<file path="config.mk">
export PLATFORM = asap7
export DESIGN_NAME = store_buffer_flat
export DESIGN_NICKNAME = d
export VERILOG_FILES = /design/src/rtl/store_buffer_pkg.sv /design/src/rtl/store_buffer_if.sv /design/src/rtl/store_buffer_overlap.sv /design/src/rtl/store_buffer.sv /design/src/flat_wrapper.sv
export SDC_FILE = /design/constraint.sdc
export NUM_CORES = 1
export LEC_CHECK = 0
export BUFFER_PORTS_ARGS = -buffer_cell BUFx2_ASAP7_75t_R
export CAP_MARGIN = 20
export CORE_AREA = 1 1 38.3 23.6
export CORNER = TC
export DETAILED_ROUTE_END_ITERATION = 16
export DIE_AREA = 0 0 39.3 24.6
export GPL_ROUTABILITY_DRIVEN = 0
export GPL_TIMING_DRIVEN = 0
export HOLD_SLACK_MARGIN = 15.0
export SLEW_MARGIN = 40
export SYNTH_ARGS = -nofsm -noshare
export SYNTH_HDL_FRONTEND = slang
export SYNTH_SLANG_ARGS = --single-unit
</file>
<file path="constraint.sdc">
# times in ps, capacitances in fF
create_clock -name SYS_clk -period 910 [get_ports SYS_clk]
set_input_delay 182 -clock SYS_clk [delete_from_list [all_inputs] [get_ports SYS_clk]]
set_output_delay 182 -clock SYS_clk [all_outputs]
set_load 2 [all_outputs]
</file>
<file path="src/rtl/store_buffer_pkg.sv">
// Shared types and helpers for the store buffer: length codes, byte counts and the queued entry.
package store_buffer_pkg;

  localparam logic [1:0] LEN_NONE = 2'b00;
  localparam logic [1:0] LEN_BYTE = 2'b01;
  localparam logic [1:0] LEN_HALF = 2'b10;
  localparam logic [1:0] LEN_WORD = 2'b11;

  typedef struct packed {
    logic [1:0]  len;
    logic [31:0] addr;
    logic [31:0] data;
  } stb_entry_t;

  function automatic logic [2:0] len_bytes(input logic [1:0] len);
    case (len)
      LEN_BYTE: return 3'd1;
      LEN_HALF: return 3'd2;
      LEN_WORD: return 3'd4;
      default:  return 3'd0;
    endcase
  endfunction

  // Exclusive end of an access in 33 bits so address+n never wraps.
  function automatic logic [32:0] stb_end(input logic [31:0] addr, input logic [1:0] len);
    return {1'b0, addr} + {30'd0, len_bytes(len)};
  endfunction

endpackage

</file>
<file path="src/rtl/store_buffer_if.sv">
// Store, load and memory-port signals of the store buffer; slave is the buffer side.
interface store_buffer_if #(parameter int DEPTH = 4);
  localparam int CW = $clog2(DEPTH) + 1;

  logic          ST_valid;
  logic          ST_ready;
  logic [1:0]    ST_length;
  logic [31:0]   ST_address;
  logic [31:0]   ST_data;
  logic          LD_valid;
  logic [1:0]    LD_length;
  logic          LD_signed;
  logic [31:0]   LD_address;
  logic          LD_hazard;
  logic          MEM_write_ready;
  logic [1:0]    MEM_write_length;
  logic [31:0]   MEM_write_address;
  logic [31:0]   MEM_write_data;
  logic [1:0]    MEM_read_length;
  logic          MEM_read_signed;
  logic [31:0]   MEM_read_address;
  logic          STB_empty;
  logic [CW-1:0] STB_count;
  logic          ERR_range;

  modport master (
    output ST_valid, ST_length, ST_address, ST_data,
    output LD_valid, LD_length, LD_signed, LD_address,
    output MEM_write_ready,
    input  ST_ready, LD_hazard,
    input  MEM_write_length, MEM_write_address, MEM_write_data,
    input  MEM_read_length, MEM_read_signed, MEM_read_address,
    input  STB_empty, STB_count, ERR_range
  );

  modport slave (
    input  ST_valid, ST_length, ST_address, ST_data,
    input  LD_valid, LD_length, LD_signed, LD_address,
    input  MEM_write_ready,
    output ST_ready, LD_hazard,
    output MEM_write_length, MEM_write_address, MEM_write_data,
    output MEM_read_length, MEM_read_signed, MEM_read_address,
    output STB_empty, STB_count, ERR_range
  );
endinterface

</file>
<file path="src/rtl/store_buffer_overlap.sv">
// Combinational byte-range intersect of one queued store against the current load.
module stb_overlap
  import store_buffer_pkg::*;
(
  input  logic        ent_vld,
  input  logic [1:0]  ent_len,
  input  logic [31:0] ent_addr,
  input  logic [1:0]  ld_len,
  input  logic [31:0] ld_addr,
  output logic        hit
);
  // A zero-length load covers no bytes, so it can never overlap.
  assign hit = ent_vld && (ld_len != LEN_NONE)
            && ({1'b0, ld_addr}  < stb_end(ent_addr, ent_len))
            && ({1'b0, ent_addr} < stb_end(ld_addr, ld_len));
endmodule

</file>
<file path="src/rtl/store_buffer.sv">
// Posted-write FIFO in front of the data memory write port, with load/store hazard detection.
// Optional bounds check on stores and loads enabled by STORE_BUFFER_BOUNDS_CHECK_EN.
module store_buffer
  import store_buffer_pkg::*;
#(
  parameter int DEPTH     = 4,
  parameter int MEM_BYTES = 100
) (
  input  logic          SYS_clk,
  input  logic          SYS_reset,
  store_buffer_if.slave bus
);
  localparam int PW = $clog2(DEPTH);
  localparam int CW = PW + 1;

`ifdef STORE_BUFFER_BOUNDS_CHECK_EN
  localparam bit CHK_EN = 1'b1;
`else
  localparam bit CHK_EN = 1'b0;
`endif

  stb_entry_t       ent_q [DEPTH];
  logic [PW-1:0]    rd_ptr, wr_ptr;
  logic [CW-1:0]    cnt;
  logic [DEPTH-1:0] ent_vld, hit;
  logic             st_ok, ld_ok, st_acc, push, pop, ld_issue, head_vld;

  assign st_ok = !CHK_EN || (stb_end(bus.ST_address, bus.ST_length) <= 33'(MEM_BYTES));
  assign ld_ok = !CHK_EN || (stb_end(bus.LD_address, bus.LD_length) <= 33'(MEM_BYTES));

  assign bus.ST_ready = (cnt != CW'(DEPTH));
  assign st_acc       = bus.ST_valid && bus.ST_ready && (bus.ST_length != LEN_NONE) && !SYS_reset;
  assign push         = st_acc && st_ok;

  // Loads that actually go to memory win the port arbitration over draining.
  assign ld_issue = bus.LD_valid && ld_ok && !bus.LD_hazard;
  assign pop      = (cnt != '0) && bus.MEM_write_ready && !ld_issue;

`ifdef STORE_BUFFER_BOUNDS_CHECK_EN
  assign bus.ERR_range = st_acc && !st_ok;
`else
  assign bus.ERR_range = 1'b0;
`endif

  genvar g;
  generate
    for (g = 0; g < DEPTH; g++) begin : g_ent
      logic [PW-1:0] off;
      // Slot is live when its distance from the head is below the occupancy.
      assign off        = PW'(g) - rd_ptr;
      assign ent_vld[g] = ({1'b0, off} < cnt);
      stb_overlap u_ovl (
        .ent_vld  (ent_vld[g]),
        .ent_len  (ent_q[g].len),
        .ent_addr (ent_q[g].addr),
        .ld_len   (bus.LD_length),
        .ld_addr  (bus.LD_address),
        .hit      (hit[g])
      );
    end
  endgenerate

  assign bus.LD_hazard        = bus.LD_valid && ld_ok && (|hit);
  assign bus.MEM_read_length  = (bus.LD_valid && ld_ok) ? bus.LD_length : LEN_NONE;
  assign bus.MEM_read_signed  = bus.LD_signed;
  assign bus.MEM_read_address = bus.LD_address;

  assign head_vld              = (cnt != '0) && !SYS_reset;
  assign bus.MEM_write_length  = head_vld ? ent_q[rd_ptr].len  : LEN_NONE;
  assign bus.MEM_write_address = head_vld ? ent_q[rd_ptr].addr : 32'd0;
  assign bus.MEM_write_data    = head_vld ? ent_q[rd_ptr].data : 32'd0;

  assign bus.STB_empty = (cnt == '0);
  assign bus.STB_count = cnt;

  always_ff @(posedge SYS_clk) begin
    if (SYS_reset) begin
      rd_ptr <= '0;
      wr_ptr <= '0;
      cnt    <= '0;
    end else begin
      if (push) wr_ptr <= wr_ptr + PW'(1);
      if (pop)  rd_ptr <= rd_ptr + PW'(1);
      case ({push, pop})
        2'b10:   cnt <= cnt + CW'(1);
        2'b01:   cnt <= cnt - CW'(1);
        default: cnt <= cnt;
      endcase
    end
  end

  always_ff @(posedge SYS_clk) begin
    if (push) ent_q[wr_ptr] <= '{len: bus.ST_length, addr: bus.ST_address, data: bus.ST_data};
  end
endmodule

</file>
<file path="src/flat_wrapper.sv">
// flat-port wrapper written by rule: the top's interface ports become plain ports
module store_buffer_flat import store_buffer_pkg::*;
#(
  parameter int DEPTH     = 4,
  parameter int MEM_BYTES = 100
)
  (SYS_clk, SYS_reset, bus_ST_valid, bus_ST_length, bus_ST_address, bus_ST_data, bus_LD_valid, bus_LD_length, bus_LD_signed, bus_LD_address, bus_MEM_write_ready, bus_ST_ready, bus_LD_hazard, bus_MEM_write_length, bus_MEM_write_address, bus_MEM_write_data, bus_MEM_read_length, bus_MEM_read_signed, bus_MEM_read_address, bus_STB_empty, bus_STB_count, bus_ERR_range);
  store_buffer_if #(.DEPTH(DEPTH)) bus_i ();
  input  logic SYS_clk;
  input  logic SYS_reset;
  input wire logic [$bits(bus_i.ST_valid)-1:0] bus_ST_valid;
  input wire logic [$bits(bus_i.ST_length)-1:0] bus_ST_length;
  input wire logic [$bits(bus_i.ST_address)-1:0] bus_ST_address;
  input wire logic [$bits(bus_i.ST_data)-1:0] bus_ST_data;
  input wire logic [$bits(bus_i.LD_valid)-1:0] bus_LD_valid;
  input wire logic [$bits(bus_i.LD_length)-1:0] bus_LD_length;
  input wire logic [$bits(bus_i.LD_signed)-1:0] bus_LD_signed;
  input wire logic [$bits(bus_i.LD_address)-1:0] bus_LD_address;
  input wire logic [$bits(bus_i.MEM_write_ready)-1:0] bus_MEM_write_ready;
  output wire logic [$bits(bus_i.ST_ready)-1:0] bus_ST_ready;
  output wire logic [$bits(bus_i.LD_hazard)-1:0] bus_LD_hazard;
  output wire logic [$bits(bus_i.MEM_write_length)-1:0] bus_MEM_write_length;
  output wire logic [$bits(bus_i.MEM_write_address)-1:0] bus_MEM_write_address;
  output wire logic [$bits(bus_i.MEM_write_data)-1:0] bus_MEM_write_data;
  output wire logic [$bits(bus_i.MEM_read_length)-1:0] bus_MEM_read_length;
  output wire logic [$bits(bus_i.MEM_read_signed)-1:0] bus_MEM_read_signed;
  output wire logic [$bits(bus_i.MEM_read_address)-1:0] bus_MEM_read_address;
  output wire logic [$bits(bus_i.STB_empty)-1:0] bus_STB_empty;
  output wire logic [$bits(bus_i.STB_count)-1:0] bus_STB_count;
  output wire logic [$bits(bus_i.ERR_range)-1:0] bus_ERR_range;
  assign bus_i.ST_valid = bus_ST_valid;
  assign bus_i.ST_length = bus_ST_length;
  assign bus_i.ST_address = bus_ST_address;
  assign bus_i.ST_data = bus_ST_data;
  assign bus_i.LD_valid = bus_LD_valid;
  assign bus_i.LD_length = bus_LD_length;
  assign bus_i.LD_signed = bus_LD_signed;
  assign bus_i.LD_address = bus_LD_address;
  assign bus_i.MEM_write_ready = bus_MEM_write_ready;
  assign bus_ST_ready = bus_i.ST_ready;
  assign bus_LD_hazard = bus_i.LD_hazard;
  assign bus_MEM_write_length = bus_i.MEM_write_length;
  assign bus_MEM_write_address = bus_i.MEM_write_address;
  assign bus_MEM_write_data = bus_i.MEM_write_data;
  assign bus_MEM_read_length = bus_i.MEM_read_length;
  assign bus_MEM_read_signed = bus_i.MEM_read_signed;
  assign bus_MEM_read_address = bus_i.MEM_read_address;
  assign bus_STB_empty = bus_i.STB_empty;
  assign bus_STB_count = bus_i.STB_count;
  assign bus_ERR_range = bus_i.ERR_range;
  store_buffer #(.DEPTH(DEPTH), .MEM_BYTES(MEM_BYTES)) u_core (.SYS_clk(SYS_clk), .SYS_reset(SYS_reset), .bus(bus_i));
endmodule
</file>
==> flow_summary_export.csv, run 1 <==
group,metric,value,unit
global_route,grt_overflow,0,
timing,rsz0062_at_grt,"no",
routing,initialDrtViolationCount,951,
final_layout,area.growth.synth_to_final,7.43,%
clock_network,insertion_delay,93,ps
routing,firstDrtPassIters,4,
clock_network,cts_buffers,17,
final_layout,final_area,399,um2
worst_setup_path,cp_common_cell,"BUFx2",
timing,relSlewSlack,0.603,
power_and_ir_drop,vdd_drop_max,2.42,mV
synthesis,synth-seq-cells,273,
clock_network,cts_tree,"done",
power_and_ir_drop,seqPwrFrac,0.295,
synthesis,synthFlopType,"DFFHQNx1",
timing,holdWs,67.6,ps
timing,fin_skew,10.5,ps
synthesis,yosysWarnings,1,
timing,fin_crit,904,ps
power_and_ir_drop,power_leakage,342,nW
worst_setup_path,path_max_fanout,10,
synthesis,synth_cell_type_count,51,
global_route,grt.m3_usage,0.244,
synthesis,synthCells,3222,
final_layout,final_util,0.478,
routing,via_per_inst,9.19,
power_and_ir_drop,intPower,1.18,mW
synthesis,async_flop_share,0,
worst_setup_path,crit_type,"in -> out",
worst_setup_path,worstRegToRegCells,15,
global_route,gr-max-usage-layer,"M2",
hold_path,whs_path_depth,2,
synthesis,synth_area,372,um2
timing,fmax,1.11,GHz
synthesis,syn_avg_cell_area,0.115,um2
clock_network,clk_pin_slew_worst_paths,18,ps
power_and_ir_drop,p_clk_frac,0.145,
synthesis,synth_seq_area_share,0.214,
power_and_ir_drop,swShare,0.390,
synthesis,syn-num-nets,3328,
timing,finalMaxSlewViolations,0,
clock_network,root_buffer,"BUFx8",
power_and_ir_drop,power,1.94,mW
run,cap_violations,0,
worst_setup_path,crit_path_max_incr_delay,64,ps
floorplanning,dieArea,967,um2
global_route,grt_usage,0.148,
place,dpl-instance-area,392,um2
floorplanning,rows,83,
global_route,grt_pass1_wl,17500,um
global_route,grt_start_max_net_pins,26,
worst_setup_path,cp-start-kind,"primary input",
worst_setup_path,endpoint_kind,"output port",
timing,final-setup-viol-count,0,
global_route,grt_pass1_vias,28032,
final_layout,drive_gt1_frac,0.403,
outcome,status,"completed",
timing,worst_pin_slew,127,ps
worst_setup_path,critical_path_buf_inv_count,5,
clock_network,htreeDepth,1,
power_and_ir_drop,power_density,4860,nW/um2
worst_setup_path,crit_slowest_cell,"OR5x1",
routing,wl_per_cell,3.43,um
power_and_ir_drop,p_comb_frac,0.560,
final_layout,multi_input_area,256,um2
power_and_ir_drop,power_switching,757,uW
place,io_buffer_count,200,
worst_setup_path,cp_num_cells,15,
routing,vias,33627,
final_layout,fillers,4407,
clock_network,clockBufferDepth,3,
global_route,grt.m4_usage,0.0875,
hold_path,min_path_type,"reg -> reg",
routing,drc,0,
clock_network,cts.sinks,273,
final_layout,final_net_count,3547,
routing,routed_wl,12600,um
place,dp_hpwl,10100,um
final_layout,seq_area,79.6,um2
floorplanning,start_util,0.445,
worst_setup_path,worstPathArrival,722,ps
timing,fin_crit_sh,0.993,
floorplanning,die_x,39.3,um
worst_setup_path,critical_path.top_delay_family,"simple AND/OR/NAND/NOR gates",
timing,finalHoldViolCount,0,
final_layout,antenna_cells,0,
routing,ant_nets,0,
worst_setup_path,path_cells,"BUFx2, BUFx2, AND4x1, BUFx3, BUFx2, AO21x1, AND2x2, OA222x2, AOI211x1, OR5x1, AO31x2, AOI211x1, OR4x1, AND2x2, BUFx2",
worst_setup_path,required,728,ps
floorplanning,core,835,um2
floorplanning,io_pins,214,
timing,fin_tns_setup,0,ps
floorplanning,die_y,24.6,um
global_route,use_m2,0.381,
-- per-layer routing --
layer  vias up  share of wire  wire, um
M1       11770              -         -
M2       18237           0.40      4980
M3        3261           0.39      4930
M4         343           0.18      2310
M5          16          0.025       318
M6           0         0.0019        24
M7           -              0         0
-- synthesized netlist by cell type, types with 16 or more instances --
cell type  count  share of area
AND2x2       112          0.026
AND3x1        83          0.020
AND4x1        61          0.017
AND5x1        20         0.0063
AO21x1       380          0.089
AO221x1       26          0.010
AO22x1        19         0.0067
AO31x2        22          0.014
AO32x1        25         0.0078
AOI211x1      16         0.0075
AOI21x1       43          0.013
BUFx2        297          0.058
BUFx3         22         0.0052
DFFHQNx1     273           0.21
INVx1        236          0.028
MAJx2         48          0.017
NAND2x1      216          0.051
NAND3x1       20         0.0086
NOR2x1       310          0.073
NOR3x1        26          0.011
OA211x2      181          0.057
OA21x2       167          0.046
OAI21x1       52          0.016
OR2x2         65          0.015
OR3x1        114          0.027
OR4x1         76          0.021
OR5x1         23         0.0072
XNOR2x2      128          0.055
XOR2x2        28          0.012
-- kinds of logic after synthesis --
logic type,share of synthesized area
simple gates,0.285
compound gates,0.316
buf+inv,0.0979
flops,0.214
xor+xnor,0.0697
fa+ha+maj,0.0169
other cells,0.000118
-- worst paths after layout --
| check | from | to | slack (ps) |
|---|---|---|---|
| setup / recovery | bus_LD_address[4] | bus_LD_hazard | 6 |
| hold / removal | u_core.ent_q[1][26] | u_core.ent_q[1][26] | 68 |
| setup reg to reg | u_core.ent_q[1][40] | flop | 238 |
| hold reg to reg | u_core.ent_q[1][26] | u_core.ent_q[1][26] | 68 |
-- state kept, by name, summed over array words and instances, names as in the netlist, named ones only --
register	flops
u_core.bus.STB_count	3
u_core.ent_q	264
u_core.rd_ptr	2
u_core.wr_ptr	2
-- power by group through the flow --
| stage | sequential, mW | clock [mW] | combinational [mW] |
|---|---|---|---|
| detailed placement | 0.584 | 0 | 1.06 |
| floorplan | 0.572 | 0 | 0.914 |
| finish | 0.572 | 0.282 | 1.09 |
| CTS | 0.572 | 0.283 | 1.07 |
| global placement | 0.583 | 0 | 1.05 |
| global route | 0.576 | 0.293 | 1.12 |
-- through the flow --
step	instances	setup WS (ps)
6_report	3660	6.23
3_3_place_gp	3630	9.55
3_5_place_dp	3630	9.42
4_1_cts	3660	7.02
5_1_grt	3660	4.39
2_1_floorplan	3222	105
-- worst reg2reg max path, stage delays in order, from the launching register on --
cell      delay, ps
DFFHQNx1         81
OR3x1            51
OR4x1            77
OR2x2            45
BUFx3            30
OR4x1            61
OR2x2            33
XNOR2x2          31
OA211x2          27
AND3x1           25
AO32x1           31
AOI211x1         20
OR5x1            69
AND2x2           39
XNOR2x1          16
AND2x2           24
-- area by class of cell --
type	instances	share of cell area
buffer	337	0.0651
multi-input combinational	2374	0.641
tie	1	0.000110
clock buffer	24	0.0151
inverter	237	0.0260
timing repair buffer	200	0.0365
clock inverter	6	0.00190
sequential	273	0.199
tap	208	0.0152
-- timing repair --
item / 4_1_cts / 5_1_grt
endpoints found under the hold margin: 0 / 0
setup buffers: 0 / 0
hold buffers: 0 / 0
gates resized for setup: 0 / 2
endpoints found under the setup margin: 0 / 1
-- cells in the final DEF (no fill, tap or decap), types with 114 or more instances in the layout --
| master | count |
|---|---|
| BUFx2 | 499 |
| OA211x2 | 181 |
| AO21x1 | 380 |
| NOR2x1 | 310 |
| OR3x1 | 114 |
| NAND2x1 | 216 |
| INVx1 | 236 |
| XNOR2x2 | 128 |
| OA21x2 | 167 |
| DFFHQNx1 | 273 |
Power figures use the tool's default switching activity.
==> inputs of run 2 (changes only) <==
Settings changed: PLACE_DENSITY_LB_ADDON set to 0.2, SETUP_SLACK_MARGIN set to 30.0.
==> run 2 against run 1 <==
Effect of this change:
- sequential cell count stayed put
- non-clock buffer count grew 15
- register-to-register slack lost 6 ps
- maximum frequency up 3.3%
- clock power grew 4%
- sequential power is essentially flat
- first-iteration DRC count down 4.7%
- final cell count grew 0.41%
- worst setup slack improved by 29 ps
- global-route usage down 0.42 points
- via count down 1.8%
- wire length fell by 3.2%
==> flow_summary_export.csv, run 2 (synthesis results as in run 1) <==
group,metric,value,unit
outcome,status,"completed",
final_layout,final_cell_mix,"BUFx2, AO21x1, NOR2x1, DFFHQNx1, INVx1",
floorplanning,io_pins,214,
routing,vias,33014,
worst_setup_path,crit_path_max_incr_delay,48,ps
power_and_ir_drop,vdd_drop_max,2.15,mV
timing,fin_tns_setup,0,ps
global_route,grt_overflow,0,
clock_network,cts.sinks,273,
timing,relSlewSlack,0.591,
global_route,grt_start_max_net_pins,26,
timing,rsz0062_at_grt,"no",
global_route,grt_pass1_vias,26683,
final_layout,antenna_cells,0,
worst_setup_path,endpoint_kind,"output port",
timing,fin_crit_sh,0.962,
timing,fin_crit,875,ps
floorplanning,dieArea,967,um2
worst_setup_path,critical_path.top_delay_family,"simple AND/OR/NAND/NOR gates",
final_layout,largest_register_ffs,264,
run,cap_violations,0,
place,dp_hpwl,9630,um
worst_setup_path,path_max_fanout,10,
worst_setup_path,crit_type,"in -> out",
routing,routed_wl,12200,um
final_layout,stdcell_count,3675,
place,io_buffer_count,200,
timing,fin_skew,12.0,ps
worst_setup_path,worstRegToRegCells,17,
power_and_ir_drop,p_clk_frac,0.151,
worst_setup_path,critical_path_buf_inv_count,5,
floorplanning,rows,83,
hold_path,whs_path_depth,2,
floorplanning,die_y,24.6,um
routing,initialDrtViolationCount,906,
routing,firstDrtPassIters,6,
worst_setup_path,cp-start-kind,"primary input",
power_and_ir_drop,swShare,0.390,
worst_setup_path,required,728,ps
global_route,grt_pass1_wl,17000,um
power_and_ir_drop,p_comb_frac,0.556,
power_and_ir_drop,seqPwrFrac,0.293,
clock_network,htreeDepth,1,
power_and_ir_drop,power,1.95,mW
global_route,grt_usage,0.144,
final_layout,fillers,4607,
timing,fmax,1.14,GHz
clock_network,clockBufferDepth,3,
hold_path,hold-path-endpoint,"u_core.ent_q[1][26]",
floorplanning,start_util,0.445,
worst_setup_path,crit_slowest_cell,"OR4x1",
worst_setup_path,path_cells,"BUFx2, BUFx3, AND4x1, BUFx4f, AND3x1, BUFx3, XNOR2x2, XNOR2x2, AND5x1, AND3x1, AO21x1, OR3x1, AOI221x1, OR4x1, AND2x2, BUFx2",
clock_network,cts_buffers,17,
power_and_ir_drop,power_leakage,346,nW
final_layout,area.growth.synth_to_final,8.34,%
routing,via_per_inst,8.98,
clock_network,root_buffer,"BUFx8",
timing,finalHoldViolCount,0,
power_and_ir_drop,power_density,4840,nW/um2
final_layout,final_net_count,3562,
place,dp.cells,3630,
power_and_ir_drop,power_switching,760,uW
floorplanning,die_x,39.3,um
power_and_ir_drop,intPower,1.19,mW
final_layout,drive_gt1_frac,0.408,
final_layout,top_register,"u_core.ent_q",
timing,worst_pin_slew,131,ps
routing,drc,0,
worst_setup_path,r2r_setup_slack,232,ps
clock_network,insertion_delay,95,ps
hold_path,min_path_type,"reg -> reg",
final_layout,mostFrequentLayoutCell,"BUFx2",
worst_setup_path,worstPathArrival,693,ps
hold_path,hold_start,"u_core.ent_q[1][26]",
timing,final-setup-viol-count,0,
timing,finalMaxSlewViolations,0,
timing,holdWs,68.3,ps
clock_network,cts_tree,"done",
worst_setup_path,r2r-start,"u_core.ent_q[2][32]",
floorplanning,core,835,um2
routing,ant_nets,0,
clock_network,clk_pin_slew_worst_paths,20,ps
routing,wl_per_cell,3.31,um
## run 2: routing by layer
layer	up-vias	global-route usage	wire length, um
M1	11800	-	-
M2	17855	0.395	5070
M3	3067	0.223	4600
M4	278	0.0797	2240
M5	14	0.0183	247
M6	0	0	15
M7	-	0	0
## run 2: stage by stage
stage | worst slack, ps | cell area, um2 | util
3_3_place_gp | 4.79 | 392 | 0.470
6_report | 35.0 | 403 | 0.482
4_1_cts | 30.1 | 401 | 0.480
2_1_floorplan | 105 | 372 | -
3_5_place_dp | 5.08 | 392 | 0.470
5_1_grt | 29.7 | 403 | 0.482
## run 2: layout make-up
cell class / instances / area, um2 / share of cell area
plain buffers: 337 / 26.3 / 0.0653
clock buffers: 21 / 5.93 / 0.0147
clock inverters: 9 / 2.14 / 0.00532
inverters: 237 / 10.4 / 0.0258
multi-input cells: 2374 / 256 / 0.636
flip-flops and latches: 273 / 79.6 / 0.198
well taps: 208 / 6.07 / 0.0151
tie cells: 1 / 0.0437 / 0.000109
repair buffers: 215 / 16.0 / 0.0398
## run 2: worst max-delay path by stage
stage / start / endpoint / slack, ps / depth (start not counted)
after global placement: bus_LD_address[4] / bus_LD_hazard / 5 / 16
after detailed placement: bus_LD_address[4] / bus_LD_hazard / 5 / 16
after floorplan: bus_LD_address[13] / bus_LD_hazard / 105 / 15
after CTS: bus_LD_address[6] / bus_LD_hazard / 30 / 15
final: bus_LD_address[5] / bus_LD_hazard / 35 / 16
after global routing: bus_LD_address[18] / bus_LD_hazard / 30 / 16
## run 2: power by group through the flow
stage,Sequential [mW],Clock (mW),Combinational (mW)
6_report,0.571,0.294,1.08
5_1_grt,0.574,0.306,1.12
4_1_cts,0.571,0.294,1.06
3_5_place_dp,0.583,0,1.06
3_3_place_gp,0.583,0,1.06
2_1_floorplan,0.572,0,0.914
## run 2: worst min-delay path, delay by kind of cell (launching register included)
| family | cells | cell delay (ps) |
|---|---|---|
| simple gates | 1 | 11 |
| compound gates | 1 | 16 |
| flops | 1 | 57 |
## run 2: repair_timing
action	4_1_cts	5_1_grt
hold buffers	0	0
cloned	0	1
setup endpoints to repair	1	1
hold endpoints to repair	0	0
pin swaps	2	6
resized for setup	8	16
setup buffers	4	10
==> inputs of run 3 (changes only) <==
--- a/constraint.sdc
+++ b/constraint.sdc
@@ -3,3 +3,3 @@
 set_input_delay 182 -clock SYS_clk [delete_from_list [all_inputs] [get_ports SYS_clk]]
 set_output_delay 182 -clock SYS_clk [all_outputs]
-set_load 2 [all_outputs]
+set_load 10 [all_outputs]
==> run 3 against run 2 <==
Effect of this change:
- clock-buffer cell count did not move
- largest cell class unchanged
- critical path type unchanged
- highest routed layer unchanged
- critical path depth unchanged
- worst hold slack improved by 0.12 ps
- non-clock buffer count grew 2
- global-route usage barely moved
- utilization increased by 0.073 points
- clock skew shrank 0.87 ps
- critical endpoint unchanged
- die area stayed put
==> flow_summary_export.csv, run 3 (synthesis results as in run 1) <==
group,metric,value,unit
clock_network,root_buffer,"BUFx8",
global_route,grt_usage,0.144,
timing,fin_tns_setup,0,ps
global_route,grt_overflow,0,
routing,firstDrtPassIters,5,
final_layout,fillers,4601,
worst_setup_path,worstRegToRegCells,16,
clock_network,clk_pin_slew_worst_paths,19,ps
final_layout,antenna_cells,0,
floorplanning,die_x,39.3,um
routing,drc,0,
routing,routed_wl,12200,um
final_layout,final_cell_mix,"BUFx2, AO21x1, NOR2x1, DFFHQNx1, INVx1",
worst_setup_path,crit_slowest_cell,"OR4x1",
clock_network,cts.sinks,273,
timing,finalHoldViolCount,0,
floorplanning,die_y,24.6,um
worst_setup_path,path_cells,"BUFx2, BUFx4f, AND4x1, BUFx6f, AND3x1, BUFx3, XNOR2x2, XNOR2x2, AND5x1, AND3x1, AO21x1, OR3x1, AOI221x1, OR4x1, AND2x2, BUFx4f",
timing,finalMaxSlewViolations,0,
floorplanning,rows,83,
worst_setup_path,path_max_fanout,10,
global_route,grt_pass1_vias,26733,
timing,fmax,1.14,GHz
outcome,status,"completed",
routing,via_per_inst,9.00,
floorplanning,core,835,um2
hold_path,whs_path_depth,2,
floorplanning,start_util,0.445,
worst_setup_path,cp-start-kind,"primary input",
place,dp_hpwl,9630,um
clock_network,ctsHoldBuffers,0,
timing,worst_pin_slew,130,ps
timing,fin_crit_sh,0.962,
clock_network,clockBufferDepth,3,
timing,rsz0062_at_grt,"no",
worst_setup_path,endpoint_kind,"output port",
floorplanning,io_pins,214,
place,io_buffer_count,200,
final_layout,mostFrequentLayoutCell,"BUFx2",
worst_setup_path,crit_path_max_incr_delay,47,ps
final_layout,stdcell_count,3677,
clock_network,cts_buffers,17,
place,dp.cells,3630,
worst_setup_path,crit_type,"in -> out",
global_route,grt_pass1_wl,17000,um
power_and_ir_drop,power_density,4910,nW/um2
power_and_ir_drop,power_leakage,347,nW
run,cap_violations,0,
floorplanning,dieArea,967,um2
routing,wl_per_cell,3.31,um
global_route,grt_start_max_net_pins,26,
timing,fin_crit,875,ps
clock_network,insertion_delay,94,ps
place,post-place-ws,-9.26,ps
timing,fin_skew,11.1,ps
routing,ant_nets,0,
timing,final-setup-viol-count,0,
final_layout,largest_register_ffs,264,
clock_network,htreeDepth,1,
clock_network,cts_tree,"done",
final_layout,area.growth.synth_to_final,8.50,%
final_layout,drive_gt1_frac,0.409,
final_layout,top_register,"u_core.ent_q",
power_and_ir_drop,vdd_drop_max,2.19,mV
final_layout,final_util,0.483,
final_layout,final_net_count,3564,
worst_setup_path,worstPathArrival,693,ps
routing,vias,33106,
timing,setup_ws,34.7,ps
hold_path,min_path_type,"reg -> reg",
routing,initialDrtViolationCount,904,
worst_setup_path,required,728,ps
timing,relSlewSlack,0.595,
-- run 3: cell count changes in the layout (fill, tap and decap cells not counted), sizes merged --
| cell | previous run | this run |
|---|---|---|
| BUF | 573 | 575 |
-- run 3: where the power goes --
group	leakage, nW	internal, mW	switching (mW)	total [mW]
sequential	61.1	0.503	0.0672	0.571
combinational	275	0.539	0.576	1.12
clock	10.8	0.147	0.146	0.293
-- run 3: per-stage QoR --
step | total power [mW] | hold slack, ps | instance area, um2
after floorplan | 1.52 | 65.0 | 372
after global placement | 1.67 | 67.2 | 392
after detailed placement | 1.67 | 66.9 | 392
after CTS | 1.96 | 67.9 | 402
after global routing | 2.03 | 71.3 | 403
final | 1.98 | 68.4 | 403
-- run 3: cell type report --
class / count / area, um2 / area share
multi-input cells: 2374 / 256 / 0.636
flip-flops and latches: 273 / 79.6 / 0.197
plain buffers: 337 / 26.6 / 0.0658
repair buffers: 217 / 16.2 / 0.0401
inverters: 237 / 10.4 / 0.0258
well taps: 208 / 6.07 / 0.0150
clock buffers: 21 / 5.93 / 0.0147
clock inverters: 9 / 2.14 / 0.00531
tie cells: 1 / 0.0437 / 0.000108
-- run 3: layer usage --
| metal | GRT usage | routed length [um] |
|---|---|---|
| M7 | 0 | 0 |
| M6 | 0 | 7 |
| M5 | 0.0189 | 255 |
| M4 | 0.0793 | 2210 |
| M3 | 0.223 | 4590 |
| M2 | 0.395 | 5100 |
-- run 3: worst max-delay path, delay by kind of cell --
| family | cells | cell delay [ps] |
|---|---|---|
| xor gates and xnor gates | 2 | 80 |
| AOI/OAI and AO/OA | 2 | 52 |
| buffers and inverters | 5 | 127 |
| and+or+nand+nor | 7 | 240 |
-- run 3: worst paths after layout --
kind,from,to,slack [ps]
min,u_core.ent_q[1][26],u_core.ent_q[1][26],68
max reg2reg,u_core.ent_q[2][42],flop,251
min reg2reg,u_core.ent_q[1][26],u_core.ent_q[1][26],68
max,bus_LD_address[4],bus_LD_hazard,35
-- run 3: repair_timing --
item | 4_1_cts | 5_1_grt
setup endpoints to repair | 1 | 1
gates cloned | 0 | 1
pin swaps | 5 | 10
gates resized for setup | 19 | 24
setup buffers | 7 | 9
